Note: the PDK is modified. The flow below ran on IHP SG13G2 with a modified .lib file, in which the cells' delays, pin capacitances and power were randomly rescaled. The results are therefore not those of the original IHP SG13G2. The other PDK files (.lef, .gds, wire RC) are unchanged.

**src/rtl/dice_pkg.sv**
```systemverilog
// Shared dice definitions: die/sum widths, die range, roll FSM encoding.
// Also imported by the downstream craps game FSM.
package dice_pkg;

   localparam int DIE_W = 3;
   localparam int SUM_W = 4;

   localparam logic [DIE_W-1:0] DIE_MIN = 3'd1;
   localparam logic [DIE_W-1:0] DIE_MAX = 3'd6;

   typedef enum logic [1:0] {
      IDLE    = 2'd0,
      ROLLING = 2'd1,
      LATCH   = 2'd2
   } roll_state_e;

   // Next die value: out-of-range values recover to DIE_MIN regardless of adv.
   function automatic logic [DIE_W-1:0] next_die(input logic [DIE_W-1:0] cur,
                                                 input logic              adv);
      logic [DIE_W-1:0] nxt;
      if ((cur < DIE_MIN) || (cur > DIE_MAX)) begin
         nxt = DIE_MIN;
      end else if (!adv) begin
         nxt = cur;
      end else if (cur == DIE_MAX) begin
         nxt = DIE_MIN;
      end else begin
         nxt = cur + 3'd1;
      end
      return nxt;
   endfunction

   function automatic logic [SUM_W-1:0] die_sum(input logic [DIE_W-1:0] a,
                                                input logic [DIE_W-1:0] b);
      return {1'b0, a} + {1'b0, b};
   endfunction

endpackage

```
**src/rtl/button_debounce.sv**
```systemverilog
// Two-flop synchroniser plus stable-count debounce for the raw roll button.
// db_roll changes only after the synchronised level has differed for DEBOUNCE_CYCLES cycles.
module button_debounce #(
   parameter int DEBOUNCE_CYCLES = 16,
   parameter int DB_W            = 5
) (
   input  logic clock,
   input  logic reset,
   input  logic roll,
   output logic db_roll
);

   logic            sync1_q, sync1_d;
   logic            roll_s_q, roll_s_d;
   logic            db_roll_q, db_roll_d;
   logic [DB_W-1:0] db_cnt_q, db_cnt_d;

   localparam logic [DB_W-1:0] DB_LAST = DB_W'(DEBOUNCE_CYCLES - 1);

   always_comb begin
      sync1_d   = roll;
      roll_s_d  = sync1_q;
      db_roll_d = db_roll_q;
      db_cnt_d  = '0;
      // Any cycle where roll_s agrees with db_roll restarts the stability count.
      if (roll_s_q != db_roll_q) begin
         if (db_cnt_q == DB_LAST) begin
            db_roll_d = roll_s_q;
            db_cnt_d  = '0;
         end else begin
            db_cnt_d = db_cnt_q + 1'b1;
         end
      end
   end

   always_ff @(posedge clock) begin
      if (reset) begin
         sync1_q   <= 1'b0;
         roll_s_q  <= 1'b0;
         db_roll_q <= 1'b0;
         db_cnt_q  <= '0;
      end else begin
         sync1_q   <= sync1_d;
         roll_s_q  <= roll_s_d;
         db_roll_q <= db_roll_d;
         db_cnt_q  <= db_cnt_d;
      end
   end

   assign db_roll = db_roll_q;

endmodule

```
**src/rtl/dice_roll_ctrl.sv**
```systemverilog
// Roll-button front end for the craps game: free-running die pair, frozen on release.
// roll_valid is a one-cycle pulse (no ready): die1/die2/roll_sum take new values exactly then.
module dice_roll_ctrl
   import dice_pkg::*;
#(
   parameter int DEBOUNCE_CYCLES = 16,
   parameter int DB_W            = 5
) (
   input  logic             clock,
   input  logic             reset,
   input  logic             roll,
   output logic [DIE_W-1:0] die1,
   output logic [DIE_W-1:0] die2,
   output logic [SUM_W-1:0] roll_sum,
   output logic             roll_valid,
   output logic             rolling
);

   logic db_roll;

   button_debounce #(
      .DEBOUNCE_CYCLES (DEBOUNCE_CYCLES),
      .DB_W            (DB_W)
   ) u_debounce (
      .clock   (clock),
      .reset   (reset),
      .roll    (roll),
      .db_roll (db_roll)
   );

   logic [DIE_W-1:0] cnt_a_q, cnt_a_d;
   logic [DIE_W-1:0] cnt_b_q, cnt_b_d;

   always_comb begin
      cnt_a_d = next_die(cnt_a_q, 1'b1);
      cnt_b_d = next_die(cnt_b_q, cnt_a_q == DIE_MAX);
   end

   roll_state_e      state_q, state_d;
   logic [DIE_W-1:0] die1_q, die1_d;
   logic [DIE_W-1:0] die2_q, die2_d;
   logic [SUM_W-1:0] sum_q, sum_d;
   logic             valid_q, valid_d;
   logic             rolling_q, rolling_d;

   always_comb begin
      state_d = state_q;
      die1_d  = die1_q;
      die2_d  = die2_q;
      sum_d   = sum_q;
      valid_d = 1'b0;
      case (state_q)
         IDLE: begin
            if (db_roll) state_d = ROLLING;
         end
         ROLLING: begin
            if (!db_roll) state_d = LATCH;
         end
         LATCH: begin
            die1_d  = cnt_a_q;
            die2_d  = cnt_b_q;
            sum_d   = die_sum(cnt_a_q, cnt_b_q);
            valid_d = 1'b1;
            state_d = IDLE;
         end
         default: state_d = IDLE;
      endcase
      // Registered from the next state so rolling tracks state_q cycle for cycle.
      rolling_d = (state_d == ROLLING);
   end

   always_ff @(posedge clock) begin
      if (reset) begin
         cnt_a_q   <= DIE_MIN;
         cnt_b_q   <= DIE_MIN;
         state_q   <= IDLE;
         die1_q    <= DIE_MIN;
         die2_q    <= DIE_MIN;
         sum_q     <= 4'd2;
         valid_q   <= 1'b0;
         rolling_q <= 1'b0;
      end else begin
         cnt_a_q   <= cnt_a_d;
         cnt_b_q   <= cnt_b_d;
         state_q   <= state_d;
         die1_q    <= die1_d;
         die2_q    <= die2_d;
         sum_q     <= sum_d;
         valid_q   <= valid_d;
         rolling_q <= rolling_d;
      end
   end

   assign die1       = die1_q;
   assign die2       = die2_q;
   assign roll_sum   = sum_q;
   assign roll_valid = valid_q;
   assign rolling    = rolling_q;

endmodule

```
**config.mk**
```make
export PLATFORM = ihp-sg13g2
export DESIGN_NAME = dice_roll_ctrl
export DESIGN_NICKNAME = d
export VERILOG_FILES = /design/src/rtl/dice_pkg.sv /design/src/rtl/button_debounce.sv /design/src/rtl/dice_roll_ctrl.sv
export SDC_FILE = /design/constraint.sdc
export NUM_CORES = 1
export LEC_CHECK = 0
export ABC_AREA = 1
export BUFFER_PORTS_ARGS = -buffer_cell sg13g2_buf_2
export CORE_AREA = 25 25 113 116
export CTS_CLUSTER_DIAMETER = 100
export CTS_CLUSTER_SIZE = 5
export DETAILED_ROUTE_END_ITERATION = 6
export DIE_AREA = 0 0 138 141
export GPL_TIMING_DRIVEN = 0
export HOLD_SLACK_MARGIN = 0.08
export LIB_FILES = /design/modified/sg13g2_stdcell_typ_1p20V_25C.lib
export PLACE_DENSITY = 0.58
export SYNTH_ARGS = -nofsm -noshare
export SYNTH_HDL_FRONTEND = slang
export SYNTH_HIERARCHICAL = 1
export SYNTH_SLANG_ARGS = --single-unit
export TNS_END_PERCENT = 20
```
**constraint.sdc**
```tcl
create_clock -name clock -period 0.8 [get_ports clock]
set_input_delay 0.08 -clock clock [delete_from_list [all_inputs] [get_ports clock]]
set_output_delay 0.08 -clock clock [all_outputs]
set_load 0.02 [all_outputs]
```
**ihp-sg13g2_excerpts/config.mk**
```make
# From ihp-sg13g2/config.mk (excerpt)
# The design's config.mk overrides what is set with ?=.
export DONT_USE_CELLS += \
sg13g2_lgcp_1 \
sg13g2_sighold \
sg13g2_slgcp_1 \
sg13g2_dfrbp_2
export IO_PLACER_V ?= Metal2
export IO_PLACER_H ?= Metal3
export CORE_MARGIN ?= 17.5
export PLACE_DENSITY ?= 0.65
export MIN_ROUTING_LAYER    ?= Metal2
export MAX_ROUTING_LAYER    ?= Metal5
```
**ihp-sg13g2_excerpts/tech.lef**
```lef
# From ihp-sg13g2/lef/sg13g2_tech.lef (excerpt)
LAYER Metal1
  TYPE ROUTING ;
  DIRECTION HORIZONTAL ;
  PITCH 0.42 ;
  WIDTH 0.16 ;
END Metal1
LAYER Metal2
  TYPE ROUTING ;
  DIRECTION VERTICAL ;
  PITCH 0.48 ;
  WIDTH 0.20 ;
END Metal2
LAYER Metal3
  TYPE ROUTING ;
  DIRECTION HORIZONTAL ;
  PITCH 0.42 ;
  WIDTH 0.20 ;
END Metal3
LAYER Metal4
  TYPE ROUTING ;
  DIRECTION VERTICAL ;
  PITCH 0.48 ;
  WIDTH 0.20 ;
END Metal4
LAYER Metal5
  TYPE ROUTING ;
  DIRECTION HORIZONTAL ;
  PITCH 0.42 ;
  WIDTH 0.20 ;
END Metal5
# From ihp-sg13g2/lef/sg13g2_stdcell.lef (excerpt)
SITE CoreSite
  CLASS CORE ;
  SIZE 0.48 BY 3.78 ;
END CoreSite
```
**ihp-sg13g2_excerpts/setRC.tcl**
```tcl
# From ihp-sg13g2/setRC.tcl (excerpt)
# kohm/um and pF/um, for estimates until the routed wires are extracted.
set_layer_rc -layer Metal2 -resistance 2.53519E-03 -capacitance 1.69121E-04
set_layer_rc -layer Metal3 -resistance 1.54329E-03 -capacitance 1.82832E-04
set_layer_rc -layer Metal4 -resistance 6.31424E-04 -capacitance 1.66454E-04
set_layer_rc -layer Metal5 -resistance 6.84051E-04 -capacitance 8.57431E-05
set_wire_rc -signal -resistance 2.07259E-03 -capacitance 1.73072E-04
set_wire_rc -clock -resistance 2.48603E-03 -capacitance 1.44812E-04
```
**ihp-sg13g2_excerpts/modified/cells.lib**
```liberty
/* modified .lib: these are not the original PDK's values */
/* An excerpt, not the whole library; the values are the modified ones that the flow read. Cells:
   for some kinds of gate, the type with the most instances after synthesis of the first run. Some
   cells of the worst setup path after synthesis of the first run are included. Some of that path's
   arcs have their delay table, with only the index points near the path's slews and loads. Further
   tables are examples, with their first few index points only. Everything else is left out. */
/* /design/modified/sg13g2_stdcell_typ_1p20V_25C.lib (modified) */
library (sg13g2_stdcell_typ_1p20V_25C) {
  delay_model : table_lookup;
  capacitive_load_unit (1,pf);
  leakage_power_unit : "1pW";
  time_unit : "1ns";
  voltage_unit : "1V";
  input_threshold_pct_fall : 50;
  input_threshold_pct_rise : 50;
  nom_voltage : 1.2;
  output_threshold_pct_fall : 50;
  output_threshold_pct_rise : 50;
  slew_lower_threshold_pct_fall : 20;
  slew_lower_threshold_pct_rise : 20;
  slew_upper_threshold_pct_fall : 80;
  slew_upper_threshold_pct_rise : 80;
  power_lut_template (POWER_7x7ds1) {
    variable_1 : input_transition_time;
    variable_2 : total_output_net_capacitance;
  }
  lu_table_template (TIMING_DELAY_7x7ds1) {
    variable_1 : input_net_transition;
    variable_2 : total_output_net_capacitance;
  }
  power_lut_template (passive_POWER_7x1ds1) {
    variable_1 : input_transition_time;
  }
  cell (sg13g2_a21oi_1) {
    area : 9.072;
    cell_leakage_power : 73.2653;
    pin (Y) {
      direction : "output";
      function : "!((A1*A2)+B1)";
      timing () {
        related_pin : "A1";
        timing_sense : negative_unate;
        timing_type : combinational;
        cell_rise (TIMING_DELAY_7x7ds1) {
          index_1 ("0.0186, 0.0966");
          index_2 ("0.001, 0.0234");
          values ( \
            "0.0591069, 0.225166", \
            "0.0915362, 0.266064" \
          );
        }
      }
    }
    pin (A1) {
      direction : "input";
      capacitance : 0.00349615;
    }
    pin (A2) {
      direction : "input";
      capacitance : 0.00353741;
    }
    pin (B1) {
      direction : "input";
      capacitance : 0.00333882;
    }
  }
  cell (sg13g2_and3_1) {
    area : 12.7008;
    cell_leakage_power : 181.861;
    pin (X) {
      direction : "output";
      function : "(A*B*C)";
      timing () {
        related_pin : "A";
        timing_sense : positive_unate;
        timing_type : combinational;
        cell_rise (TIMING_DELAY_7x7ds1) {
          index_1 ("0.0186, 0.0966");
          index_2 ("0.001, 0.0234, 0.039");
          values ( \
            "0.0737183, 0.135717, 0.171766", \
            "0.099794, 0.162211, 0.198497" \
          );
        }
      }
    }
    pin (A) {
      direction : "input";
      capacitance : 0.00261179;
    }
    pin (B) {
      direction : "input";
      capacitance : 0.00258984;
    }
    pin (C) {
      direction : "input";
      capacitance : 0.00259815;
    }
  }
  cell (sg13g2_buf_8) {
    area : 23.5872;
    cell_leakage_power : 678.836;
    pin (X) {
      direction : "output";
      function : "A";
      timing () {
        related_pin : "A";
        timing_sense : positive_unate;
        timing_type : combinational;
        cell_rise (TIMING_DELAY_7x7ds1) {
          index_1 ("0.0186, 0.0966, 0.174");
          index_2 ("0.001, 0.1872");
          values ( \
            "0.0519595, 0.119701", \
            "0.087121, 0.155956", \
            "0.109997, 0.180658" \
          );
        }
      }
    }
    pin (A) {
      direction : "input";
      capacitance : 0.0112212;
    }
  }
  cell (sg13g2_dfrbpq_1) {
    area : 48.9888;
    cell_leakage_power : 525.831;
    pin (Q) {
      direction : "output";
      function : "IQ";
      timing () {
        related_pin : "CLK";
        timing_sense : non_unate;
        timing_type : rising_edge;
        cell_rise (TIMING_DELAY_7x7ds1) {
          index_1 ("0.0186, 0.0966");
          index_2 ("0.0234, 0.039");
          values ( \
            "0.274729, 0.328441", \
            "0.32203, 0.375886" \
          );
        }
      }
    }
    pin (CLK) {
      direction : "input";
      capacitance : 0.00274198;
      internal_power () {
        rise_power (passive_POWER_7x1ds1) {
          index_1 ("0.0186, 0.0966, 0.174");
          values ( \
            "0.00994212, 0.00959445, 0.00961821" \
          );
        }
      }
    }
    pin (D) {
      direction : "input";
      capacitance : 0.00140542;
    }
    pin (RESET_B) {
      direction : "input";
      capacitance : 0.00503579;
    }
    ff (IQ,IQN) {
      clear : "RESET_B'";
      clocked_on : "CLK";
      next_state : "D";
    }
  }
  cell (sg13g2_inv_1) {
    area : 5.4432;
    cell_leakage_power : 54.1828;
    pin (Y) {
      direction : "output";
      function : "!(A)";
      timing () {
        related_pin : "A";
        timing_sense : negative_unate;
        timing_type : combinational;
        cell_rise (TIMING_DELAY_7x7ds1) {
          index_1 ("0.0186, 0.0966");
          index_2 ("0.001, 0.0234");
          values ( \
            "0.0261172, 0.107819", \
            "0.0505884, 0.161771" \
          );
        }
      }
    }
    pin (A) {
      direction : "input";
      capacitance : 0.00332624;
    }
  }
  cell (sg13g2_nand2_1) {
    area : 7.2576;
    cell_leakage_power : 56.8719;
    pin (Y) {
      direction : "output";
      function : "!(A*B)";
      internal_power () {
        related_pin : "B";
        rise_power (POWER_7x7ds1) {
          index_1 ("0.0186, 0.0966");
          index_2 ("0.001, 0.0234, 0.039");
          values ( \
            "0.00149616, 0.00160932, 0.00159039", \
            "0.00137915, 0.00150491, 0.00150889" \
          );
        }
      }
    }
    pin (A) {
      direction : "input";
      capacitance : 0.00357855;
    }
    pin (B) {
      direction : "input";
      capacitance : 0.00369287;
    }
  }
  cell (sg13g2_nand2_2) {
    area : 10.8864;
    pin (Y) {
      direction : "output";
      function : "!(A*B)";
      timing () {
        related_pin : "B";
        timing_sense : negative_unate;
        timing_type : combinational;
        cell_fall (TIMING_DELAY_7x7ds1) {
          index_1 ("0.174, 0.3294, 0.6408");
          index_2 ("0.001, 0.0468");
          values ( \
            "0.0770917, 0.219856", \
            "0.0953071, 0.276316", \
            "0.118972, 0.364583" \
          );
        }
      }
    }
    pin (A) {
      direction : "input";
      capacitance : 0.00693361;
    }
    pin (B) {
      direction : "input";
      capacitance : 0.00708428;
    }
  }
  cell (sg13g2_nor2_1) {
    area : 7.2576;
    cell_leakage_power : 53.071;
    pin (Y) {
      direction : "output";
      function : "!(A+B)";
      timing () {
        related_pin : "B";
        timing_sense : negative_unate;
        timing_type : combinational;
        cell_fall (TIMING_DELAY_7x7ds1) {
          index_1 ("0.0186, 0.0966, 0.174");
          index_2 ("0.001, 0.0234");
          values ( \
            "0.0214999, 0.0722658", \
            "0.0423326, 0.117385", \
            "0.0534527, 0.151074" \
          );
        }
      }
    }
    pin (A) {
      direction : "input";
      capacitance : 0.00297987;
    }
    pin (B) {
      direction : "input";
      capacitance : 0.00286068;
    }
  }
  cell (sg13g2_nor2b_1) {
    area : 9.072;
    pin (Y) {
      direction : "output";
      function : "!(A+!B_N)";
      timing () {
        related_pin : "A";
        timing_sense : negative_unate;
        timing_type : combinational;
        cell_rise (TIMING_DELAY_7x7ds1) {
          index_1 ("0.0186, 0.0966");
          index_2 ("0.001, 0.0234");
          values ( \
            "0.0346156, 0.164726", \
            "0.057089, 0.199293" \
          );
        }
        cell_fall (TIMING_DELAY_7x7ds1) {
          index_1 ("0.0186, 0.0966");
          index_2 ("0.001, 0.0234");
          values ( \
            "0.0214276, 0.0722383", \
            "0.0422176, 0.117392" \
          );
        }
      }
    }
    pin (A) {
      direction : "input";
      capacitance : 0.00286501;
    }
    pin (B_N) {
      direction : "input";
      capacitance : 0.00222061;
    }
  }
  cell (sg13g2_o21ai_1) {
    area : 9.072;
    cell_leakage_power : 163.366;
    pin (Y) {
      direction : "output";
      function : "!((A1+A2)*B1)";
      timing () {
        related_pin : "A2";
        timing_sense : negative_unate;
        timing_type : combinational;
        cell_rise (TIMING_DELAY_7x7ds1) {
          index_1 ("0.0186, 0.0966");
          index_2 ("0.001, 0.0234");
          values ( \
            "0.057899, 0.2142", \
            "0.0870184, 0.249472" \
          );
        }
      }
      internal_power () {
        related_pin : "B1";
        rise_power (POWER_7x7ds1) {
          index_1 ("0.0186, 0.0966, 0.174");
          index_2 ("0.001, 0.0234, 0.039");
          values ( \
            "0.00110473, 0.00143974, 0.00143476", \
            "0.00100468, 0.00128577, 0.00131119", \
            "0.00110141, 0.00119141, 0.00128036" \
          );
        }
      }
    }
    pin (A1) {
      direction : "input";
      capacitance : 0.00370871;
    }
    pin (A2) {
      direction : "input";
      capacitance : 0.00367466;
    }
    pin (B1) {
      direction : "input";
      capacitance : 0.00353059;
    }
  }
  cell (sg13g2_tiehi) {
    area : 7.2576;
    cell_leakage_power : 42.3883;
    pin (L_HI) {
      direction : "output";
      function : "1";
    }
  }
  cell (sg13g2_xnor2_1) {
    area : 14.5152;
    cell_leakage_power : 151.918;
    pin (Y) {
      direction : "output";
      function : "!(A^B)";
      timing () {
        related_pin : "A";
        timing_sense : non_unate;
        timing_type : combinational;
        cell_rise (TIMING_DELAY_7x7ds1) {
          index_1 ("0.0186, 0.0966, 0.174");
          index_2 ("0.001, 0.0234");
          values ( \
            "0.0636434, 0.218106", \
            "0.0958672, 0.255742", \
            "0.115885, 0.288249" \
          );
        }
      }
    }
    pin (A) {
      direction : "input";
      capacitance : 0.00573423;
    }
    pin (B) {
      direction : "input";
      capacitance : 0.00519008;
    }
  }
}
```
(results with the modified .lib)
# The excerpt's cells in the synthesized netlist of the first run
# synth_cell_usage
cell_type	n	total_area_um2
dfrbpq_1	27	1322.7
nand2_1	13	94.3
o21ai_1	12	108.9
nor2_1	10	72.6
a21oi_1	8	72.6
inv_1	7	38.1
xnor2_1	6	87.1
nor2b_1	6	54.4
nand2_2	4	43.5
and3_1	2	25.4
tiehi	2	14.5
buf_8	1	23.6
other types (15)	28	295.7
total	126	2253.4

# Slew, load and delay along the worst setup path after synthesis of the first run
# Ideal clock, no wire load.
# synth_launch
path_kind	reg2reg
launch_clk_at_ns	0.0000
# synth_path_arcs
cell_type	pins	edges	in_slew_ns	fanout	output_load_pF	arc_delay_ns
dfrbpq_1	CLK to Q	rise to rise	0.0000	8	0.0383	0.3147
nand2_2	B to Y	rise to fall	0.2018	2	0.0092	0.1070
o21ai_1	A2 to Y	fall to rise	0.0682	2	0.0056	0.1090
nor2_1	B to Y	rise to fall	0.0961	1	0.0056	0.0577
nor3_2	B to Y	fall to rise	0.0429	1	0.0029	0.0794
nor2b_1	A to Y	rise to fall	0.0567	1	0.0028	0.0366
nor2b_1	A to Y	fall to rise	0.0235	1	0.0014	0.0383
# synth_capture
t_arrival_ns	0.7428
required_time_ns	0.6521
path_slack_ns	-0.0907

(results with the modified .lib)
==> results.json, run 1 <==
{
  "critPathRequiredTime_ns": 0.83,
  "hold_viol_final": 0,
  "htree_levels": 2,
  "clkSinkCount": 27,
  "rows": 23,
  "max_slew_margin_pct": 93.6,
  "wl_per_cell_um": 20.0,
  "synth_area_leaders": "dfrbpq_1 59%, o21ai_1 4.8%, nand2_1 4.2%",
  "cts-root-to-sink-buffers": 2,
  "seq_power_share_pct": 73.7,
  "initial_core_util_pct": 29.7,
  "path_delay_family": "flip-flops",
  "peakVddDrop_v": 0.00340,
  "ys.flop_type": "dfrbpq_1",
  "fillerInstances": 508,
  "synth_area_per_cell_um2": 17.9,
  "grt.total_usage_pct": 2.71,
  "routed_wl_um": 3800,
  "grt_max_degree": 9,
  "final_util_pct": 38.0,
  "ff2ff_path_depth": 6,
  "syn_inst": 126,
  "seq_area_frac_synth_pct": 58.7,
  "p_leak_uw": 0.229,
  "netlist_top_cells_count": "27 x dfrbpq_1, 13 x nand2_1, 12 x o21ai_1",
  "die_x_um": 138,
  "firstDrtPassIters": 4,
  "drv_slew": 0,
  "ios": 15,
  "clk_pin_slew_ns": 0.05,
  "worst_slack_ns": -0.100,
  "dieArea_mm2": 0.0195,
  "gp_congestion": 0.462,
  "grt_pass1_wl_um": 5800,
  "finalSetupViolCount": 19,
  "powerDensity_mw_per_mm2": 788,
  "final_cells": 190,
  "yosysUniqueCellTypes": 27,
  "nets": 194,
  "dieHeight_um": 141,
  "cp_common_cell": "buf_8",
  "clock_latency_ns": 0.19,
  "crit_path_start_kind": "register",
  "cp-endpoint": "die2[2]$_SDFFE_PP0P_",
  "overflow": 0,
  "clkPwrFrac_pct": 20.6,
  "r2r_setup_slack_ns": -0.10,
  "taps": 0,
  "min_path_type": "in -> reg",
  "yosysMostFrequentCell": "dfrbpq_1",
  "coreArea_mm2": 0.00760,
  "post-route-period-util_pct": 113,
  "endpoint_kind": "register",
  "swShare_pct": 17.7,
  "drc": 0,
  "portBuffers": 14,
  "antenna_found_initial": 0,
  "vias": 932,
  "p_switching_uw": 402,
  "worstPathMaxFanout": 8,
  "crit_type": "reg -> reg",
  "antennaDiodeCount": 0,
  "crit_arrival_ns": 0.93,
  "combPwrFrac_pct": 5.7,
  "ant_nets": 0,
  "dp_cells": 167,
  "path_cells": "inv_4 -> nor2_2 -> buf_8 -> buf_8 -> o21ai_1 -> a21oi_1",
  "startpoint": "state_q[1]$_SDFF_PP0_",
  "fmax_mhz": 1110,
  "critPathSlowestCell": "dfrbpq_2",
  "intPower_uw": 1870,
  "yosys_warnings": 4,
  "root_buffer": "buf_4",
  "status": "finished with violations",
  "cp.depth": 6,
  "post_synth_instance_area_mm2": 0.00225,
  "syn2layout_area_growth_pct": 27.9,
  "hpwl_um": 2670,
  "drv_cap": 0,
  "cts_tree": "built",
  "ys_seq_elements": 27,
  "synth_top_area_share_pct": 58.7,
  "period_needed_ns": 0.900,
  "layout-drive-gt1-share_pct": 26.8,
  "dr.first_iter.drc_count": 29,
  "tightest_slew_ns": 0.162,
  "violations": "negative setup slack",
  "grt_setup_unrepaired": "yes",
  "drv_fanout": 0,
  "reg2reg_from": "state_q[1]$_SDFF_PP0_",
  "path_buf_inv": 3,
  "reg2reg_to": "die2[2]$_SDFFE_PP0P_",
  "cts_buffers": 5,
  "synth_top_area_cell": "dfrbpq_1",
  "fin_worst_skew_ns": 0.00401,
  "critPathMaxStageDelay_ns": 0.26,
  "viasPerCell": 4.91,
  "grt_pass1_vias": 928
}
## cells in the final DEF, fill, tap and decap left out, drive strengths merged
cell type,n
buf,39
o21ai,12
a21oi,9
and3,2
nor2,13
tiehi,27
a22oi,1
nor2b,6
nand4,1
dlygate4sd3,2
dfrbpq,27
xor2,1
nor4,2
and2,2
nand2,17
nor3,4
xnor2,6
inv,11
nand2b,3
nand3,5
## metal layers
| metal | vias up | GRT usage, % | wire (um) |
|---|---|---|---|
| Metal3 | 8 | 4.39 | 1540 |
| Metal1 | 534 | - | - |
| Metal2 | 390 | 6.73 | 2230 |
| Metal4 | 0 | 0 | 36 |
| Metal5 | - | 0 | 0 |
## power by group through the flow
| stage | registers, uW | clock network [uW] | logic (uW) |
|---|---|---|---|
| 2_1_floorplan | 1690 | 0 | 83.4 |
| 3_3_place_gp | 1700 | 0 | 100 |
| 3_5_place_dp | 1700 | 0 | 102 |
| 4_1_cts | 1680 | 496 | 116 |
| 5_1_grt | 1670 | 546 | 146 |
| 6_report | 1670 | 468 | 129 |
## worst reg2reg max path, stage by stage, from the launching register on
cell and delay, ns:
dfrbpq_2 0.26, inv_4 0.04, nor2_2 0.12, buf_8 0.11, buf_8 0.07, o21ai_1 0.06
a21oi_1 0.09
## what timing repair did
item | CTS | global route
pin swaps | 3 | 9
setup endpoints to repair | 19 | 21
hold endpoints to repair | 4 | 0
resized for setup | 9 | 5
setup buffers | 3 | 12
hold buffers | 2 | 0
## worst min-delay path by stage
stage	depth (start not counted)	from	slack (ns)	end
floorplan	1	reset	0.14	u_debounce/roll_s_d$_SDFF_PP0_
detailed placement	2	roll	0.25	u_debounce/roll_s_d$_SDFF_PP0_
CTS	3	reset	0.10	u_debounce/db_cnt_q[2]$_SDFF_PP0_
global placement	2	roll	0.25	u_debounce/roll_s_d$_SDFF_PP0_
global route	3	reset	0.11	roll_sum[1]$_SDFFE_PP1P_
finish	3	reset	0.11	roll_sum[1]$_SDFFE_PP1P_
## final cells by class
class                   count  area (um^2)  area share (%)
flip-flops and latches     27         1340            46.4
multi-input cells          84          813            28.2
repair buffers             33          336            11.6
tie cells                  27          196            6.80
inverters                  11         88.9            3.08
clock buffers               6         79.8            2.77
plain buffers               2         32.7            1.13
## cell families (layout without fill, tap and decap cells)
family | Yosys count | count (layout) | synth area share [%]
buffers and inverters | 13 | 52 | 4.75
other | 2 | 27 | 0.644
AO/OA/AOI/OAI | 22 | 22 | 9.18
AND/OR/NAND/NOR | 55 | 55 | 22.2
flip-flops | 27 | 27 | 58.7
XOR/XNOR | 7 | 7 | 4.51
## stage by stage
step           TNS, ns  hold slack [ns]  cell area, um^2  power [uW]  setup slack [ns]
6_report         -1.15            0.112             2880        2270            -0.100
5_1_grt          -2.50            0.111             2880        2370            -0.180
4_1_cts          -1.17            0.105             2770        2290            -0.121
2_1_floorplan   -0.107            0.141             2450        1780           -0.0197
3_3_place_gp     -1.02            0.246             2570        1800            -0.127
3_5_place_dp     -2.79            0.247             2590        1800            -0.275
## registers in the layout, indices dropped and copies added, names as in the netlist
name                 count
state_q                  2
u_debounce/roll_s_q      1
die2                     3
u_debounce/roll_s_d      1
cnt_b_q                  3
cnt_a_q                  3
die1                     3
roll_sum                 4
u_debounce/db_cnt_q      5
roll_valid               1
u_debounce/db_roll       1
(Power assumes the default switching activity.)
==> run 2: changes to the inputs <==
--- a/config.mk
+++ b/config.mk
@@ -7,6 +7,7 @@
 export LEC_CHECK = 0
 export ABC_AREA = 1
 export BUFFER_PORTS_ARGS = -buffer_cell sg13g2_buf_2
+export CAP_MARGIN = 5
 export CORE_AREA = 25 25 113 116
 export CTS_CLUSTER_DIAMETER = 100
 export CTS_CLUSTER_SIZE = 5
@@ -16,6 +17,7 @@
 export HOLD_SLACK_MARGIN = 0.08
 export LIB_FILES = /design/modified/sg13g2_stdcell_typ_1p20V_25C.lib
 export PLACE_DENSITY = 0.58
+export RECOVER_POWER = 50
 export SYNTH_ARGS = -nofsm -noshare
 export SYNTH_HDL_FRONTEND = slang
 export SYNTH_HIERARCHICAL = 1
(results with the modified .lib)
==> run 2 against run 1 <==
Against the previous run:
- the flow still finishes with violations (negative setup slack)
- worst setup slack better by 0.00051 ns
- design area down 0.50%
- count of clock-buffer cells in the layout unchanged
- sequential power about the same
- critical path depth unchanged
- maximum frequency is essentially flat
- routed wire length shrank 0.11%
- total power hardly changed
- non-clock buffer count stayed put
- clock power about the same
- combinational power about the same
- critical endpoint unchanged
- highest routed layer unchanged
==> results.json, run 2 (synthesis results as in run 1) <==
{
  "clk_pin_slew_ns": 0.05,
  "hpwl_um": 2670,
  "grt_max_degree": 9,
  "vias": 929,
  "p_leak_uw": 0.228,
  "tightest_slew_ns": 0.162,
  "hp-start": "reset",
  "path_delay_family": "flip-flops",
  "critPathMaxStageDelay_ns": 0.26,
  "ff2ff_path_depth": 6,
  "violations": "negative setup slack",
  "critPathSlowestCell": "dfrbpq_2",
  "coreArea_mm2": 0.00760,
  "period_needed_ns": 0.900,
  "root_buffer": "buf_4",
  "finalSetupTns_ns": -1.15,
  "cp.depth": 6,
  "portBuffers": 14,
  "grt_pass1_wl_um": 5800,
  "clkSinkCount": 27,
  "clock_latency_ns": 0.19,
  "antennaDiodeCount": 0,
  "ant_nets": 0,
  "endpoint_kind": "register",
  "die_x_um": 138,
  "nets": 194,
  "drv_fanout": 0,
  "regMostFlops": "u_debounce/db_cnt_q",
  "taps": 0,
  "min_path_type": "in -> reg",
  "r2r_setup_slack_ns": -0.1,
  "ios": 15,
  "antenna_found_initial": 0,
  "grt.total_usage_pct": 2.71,
  "cts_tree": "built",
  "reg2reg_from": "state_q[1]$_SDFF_PP0_",
  "rows": 23,
  "critPathRequiredTime_ns": 0.83,
  "peakVddDrop_v": 0.00340,
  "drc": 0,
  "hold_end": "roll_sum[1]$_SDFFE_PP1P_",
  "overflow": 0,
  "status": "finished with violations",
  "cp_common_cell": "buf_8",
  "final_common_cell": "tiehi",
  "crit_type": "reg -> reg",
  "grt_setup_unrepaired": "yes",
  "hold_viol_final": 0,
  "drv_slew": 0,
  "reg2reg_to": "die2[2]$_SDFFE_PP0P_",
  "largest_reg_flops": 5,
  "cts_buffers": 5,
  "wl_per_cell_um": 20.0,
  "path_cells": "inv_4 -> nor2_2 -> buf_8 -> buf_8 -> o21ai_1 -> a21oi_1",
  "fin_worst_skew_ns": 0.00449,
  "dieHeight_um": 141,
  "initial_core_util_pct": 29.7,
  "final_cell_mix": "27 x tiehi, 21 x buf_1, 19 x dfrbpq_1",
  "fmax_mhz": 1110,
  "viasPerCell": 4.89,
  "drv_cap": 0,
  "htree_levels": 2,
  "layout-drive-gt1-share_pct": 22.6,
  "hold_ws_ns": 0.136,
  "post-route-period-util_pct": 112,
  "power_uw": 2270,
  "dr.first_iter.drc_count": 31,
  "crit_arrival_ns": 0.93,
  "routed_wl_um": 3800,
  "worstPathMaxFanout": 8,
  "crit_path_start_kind": "register",
  "syn2layout_area_growth_pct": 27.3,
  "finalSetupViolCount": 19,
  "firstDrtPassIters": 4,
  "path_buf_inv": 3,
  "powerDensity_mw_per_mm2": 792,
  "dieArea_mm2": 0.0195,
  "gp_congestion": 0.462,
  "cts-root-to-sink-buffers": 2,
  "hold_depth": 3,
  "grt_pass1_vias": 928,
  "dp_slack_ns": -0.275,
  "max_slew_margin_pct": 93.6,
  "worst_slack_ns": -0.0996
}
-- run 2: changes by cell type in the layout (fill, tap and decap cells not counted) --
cell	previous run	this run
buf_1	13	21
buf_2	17	9
-- run 2: per-layer routing --
metal,track usage (%),wire length [um]
Metal5,0,0
Metal4,0,36
Metal3,4.39,1540
Metal2,6.73,2230
-- run 2: layout make-up --
type | count | area [um^2]
fillers | 512 | 4730
repair buffers | 33 | 321
inverters | 11 | 88.9
multi-input cells | 84 | 813
tie cells | 27 | 196
flip-flops and latches | 27 | 1340
clock buffers | 6 | 79.8
plain buffers | 2 | 32.7
-- run 2: how the worst max path moves through the flow --
stage | startpoint | end | slack, ns
global route | state_q[1]$_SDFF_PP0_ | roll_sum[2]$_SDFFE_PP0P_ | -0.18
CTS | state_q[1]$_SDFF_PP0_ | roll_sum[3]$_SDFFE_PP0P_ | -0.12
global placement | cnt_a_q[0]$_SDFF_PP1_ | roll_sum[3]$_SDFFE_PP0P_ | -0.13
floorplan | cnt_a_q[0]$_SDFF_PP1_ | roll_sum[2]$_SDFFE_PP0P_ | -0.02
finish | state_q[1]$_SDFF_PP0_ | die2[2]$_SDFFE_PP0P_ | -0.1
detailed placement | state_q[1]$_SDFF_PP0_ | die2[2]$_SDFFE_PP0P_ | -0.28
-- run 2: stage by stage --
step / utilization [%] / cells / area [um^2]
after CTS: 36.5 / 178 / 2770
after detailed placement: 34.1 / 167 / 2590
final: 37.8 / 190 / 2870
after floorplan: - / 151 / 2450
after global routing: 37.8 / 190 / 2870
after global placement: 33.9 / 165 / 2570
-- run 2: power by group --
part           internal [uW]  switching [uW]
sequential              1650            24.0
combinational           46.0            82.8
clock                    172             296
total                   1870             403
-- run 2: worst reg2reg max path, delay by kind of cell, from the launching register on --
family	cells	stage delay (ns)
DFF	1	0.26
and+or+nand+nor	1	0.12
buffers and inverters	3	0.22
AOI/OAI and AO/OA	2	0.15
-- run 2: timing repair --
item / CTS / global route
pin swaps: 3 / 9
gates resized for setup: 9 / 5
hold endpoints to repair: 4 / 0
setup buffers: 3 / 12
endpoints found under the setup margin: 19 / 21
hold buffers: 2 / 0
==> run 3: changes to the inputs <==
--- a/config.mk
+++ b/config.mk
@@ -18,6 +18,7 @@
 export LIB_FILES = /design/modified/sg13g2_stdcell_typ_1p20V_25C.lib
 export PLACE_DENSITY = 0.58
 export RECOVER_POWER = 50
+export SKIP_CTS_REPAIR_TIMING = 1
 export SYNTH_ARGS = -nofsm -noshare
 export SYNTH_HDL_FRONTEND = slang
 export SYNTH_HIERARCHICAL = 1
(results with the modified .lib)
==> run 3 against run 2 <==
Against the previous run:
- the flow still finishes with violations (negative setup slack)
- critical path depth increased by 1
- flip-flop and latch count unchanged
- count of clock-buffer cells in the layout unchanged
- critical path type unchanged
- non-clock buffer count decreased by 1
- clock skew about the same
- via count decreased by 3.3%
- global-route usage decreased by 0.076 points
==> results.json, run 3 (synthesis results as in run 1) <==
{
  "regMostFlops": "u_debounce/db_cnt_q",
  "antennaDiodeCount": 0,
  "dieArea_mm2": 0.0195,
  "firstDrtPassIters": 4,
  "min_path_type": "in -> reg",
  "clkSinkCount": 27,
  "portBuffers": 14,
  "drv_cap": 0,
  "routed_wl_um": 3720,
  "max_slew_margin_pct": 92.5,
  "crit_path_start_kind": "register",
  "fmax_mhz": 1090,
  "wl_metal3_um": 1520,
  "finalSetupViolCount": 19,
  "cts_buffers": 5,
  "taps": 0,
  "drv_fanout": 0,
  "dieHeight_um": 141,
  "fillerInstances": 520,
  "grt_pass1_wl_um": 5650,
  "root_buffer": "buf_4",
  "drv_slew": 0,
  "dr.first_iter.drc_count": 35,
  "ios": 15,
  "grt.total_usage_pct": 2.64,
  "endpoint_kind": "register",
  "wl_metal2_um": 2190,
  "final_cells": 189,
  "metal4_length_um": 12,
  "worstPathMaxFanout": 8,
  "rows": 23,
  "period_needed_ns": 0.917,
  "gp_congestion": 0.462,
  "cts_tree": "built",
  "final_common_cell": "tiehi",
  "initial_core_util_pct": 29.7,
  "coreArea_mm2": 0.00760,
  "grt_pass1_vias": 900,
  "fin_worst_skew_ns": 0.00423,
  "die_x_um": 138,
  "powerDensity_mw_per_mm2": 796,
  "worst_slack_ns": -0.117,
  "viasPerCell": 4.75,
  "post-route-period-util_pct": 115,
  "hpwl_um": 2670,
  "crit_type": "reg -> reg",
  "vias": 898,
  "status": "finished with violations",
  "tightest_slew_ns": 0.189,
  "peakVddDrop_v": 0.00393,
  "nets": 193,
  "final_cell_mix": "27 x tiehi, 22 x buf_1, 19 x dfrbpq_1",
  "largest_reg_flops": 5,
  "hold_viol_final": 0,
  "dp_slack_ns": -0.275,
  "cts-root-to-sink-buffers": 2,
  "clock_latency_ns": 0.19,
  "p_leak_uw": 0.228,
  "drc": 0,
  "wl_per_cell_um": 19.7,
  "layout-drive-gt1-share_pct": 21.2,
  "crit_arrival_ns": 0.95,
  "syn2layout_area_growth_pct": 26.2,
  "dp_cells": 167,
  "clk_pin_slew_ns": 0.04,
  "antenna_found_initial": 0,
  "critPathRequiredTime_ns": 0.83,
  "ant_nets": 0,
  "violations": "negative setup slack",
  "overflow": 0,
  "grt_setup_unrepaired": "yes",
  "grt_max_degree": 9,
  "htree_levels": 2
}
run 3: cell type report:
type / count / area (um^2) / share of cell area, %
Timing Repair Buffer: 32 / 303 / 10.7
Sequential cell: 27 / 1340 / 47.0
Inverter: 11 / 83.5 / 2.93
Multi-Input combinational cell: 84 / 813 / 28.6
Buffer: 2 / 32.7 / 1.15
Tie cell: 27 / 196 / 6.89
Clock buffer: 6 / 79.8 / 2.81
run 3: metal layers:
| layer | vias to the layer above | part of all wire, % | GRT usage [%] |
|---|---|---|---|
| Metal5 | - | 0 | 0 |
| Metal4 | 0 | 0.32 | 0 |
| Metal3 | 4 | 41 | 4.25 |
| Metal2 | 362 | 59 | 6.57 |
| Metal1 | 532 | - | - |
run 3: worst paths after layout:
kind	start	to	slack, ns	depth (start not counted)
worst min register to register	u_debounce/roll_s_d$_SDFF_PP0_	u_debounce/roll_s_q$_SDFF_PP0_	0.32	1
worst max-delay path	state_q[1]$_SDFF_PP0_	die2[0]$_SDFFE_PP1P_	-0.12	7
worst max register to register	state_q[1]$_SDFF_PP0_	die2[0]$_SDFFE_PP1P_	-0.12	7
worst min-delay path	reset	u_debounce/db_cnt_q[2]$_SDFF_PP0_	0.15	3
run 3: metrics by stage:
step | utilization, % | cell area, um^2 | hold WS (ns) | power [uW] | TNS (ns)
2_1_floorplan | - | 2450 | 0.141 | 1780 | -0.107
3_3_place_gp | 33.9 | 2570 | 0.246 | 1800 | -1.02
3_5_place_dp | 34.1 | 2590 | 0.247 | 1800 | -2.79
4_1_cts | 35.1 | 2670 | 0.0378 | 2280 | -2.62
5_1_grt | 37.5 | 2840 | 0.157 | 2360 | -2.63
6_report | 37.5 | 2840 | 0.147 | 2270 | -1.22
run 3: worst max-delay path, stage by stage, from the launching register on:
cell and delay (ns):
dfrbpq_2 0.26, inv_4 0.04, nor2_2 0.11, buf_2 0.13, inv_8 0.05, buf_1 0.07, nand2_2 0.03, nand3_1 0.06
run 3: report_power, final:
| group | switching (uW) | internal [uW] | total (uW) |
|---|---|---|---|
| sequential | 27.3 | 1650 | 1680 |
| clock | 296 | 172 | 468 |
| combinational | 77.5 | 43.1 | 121 |
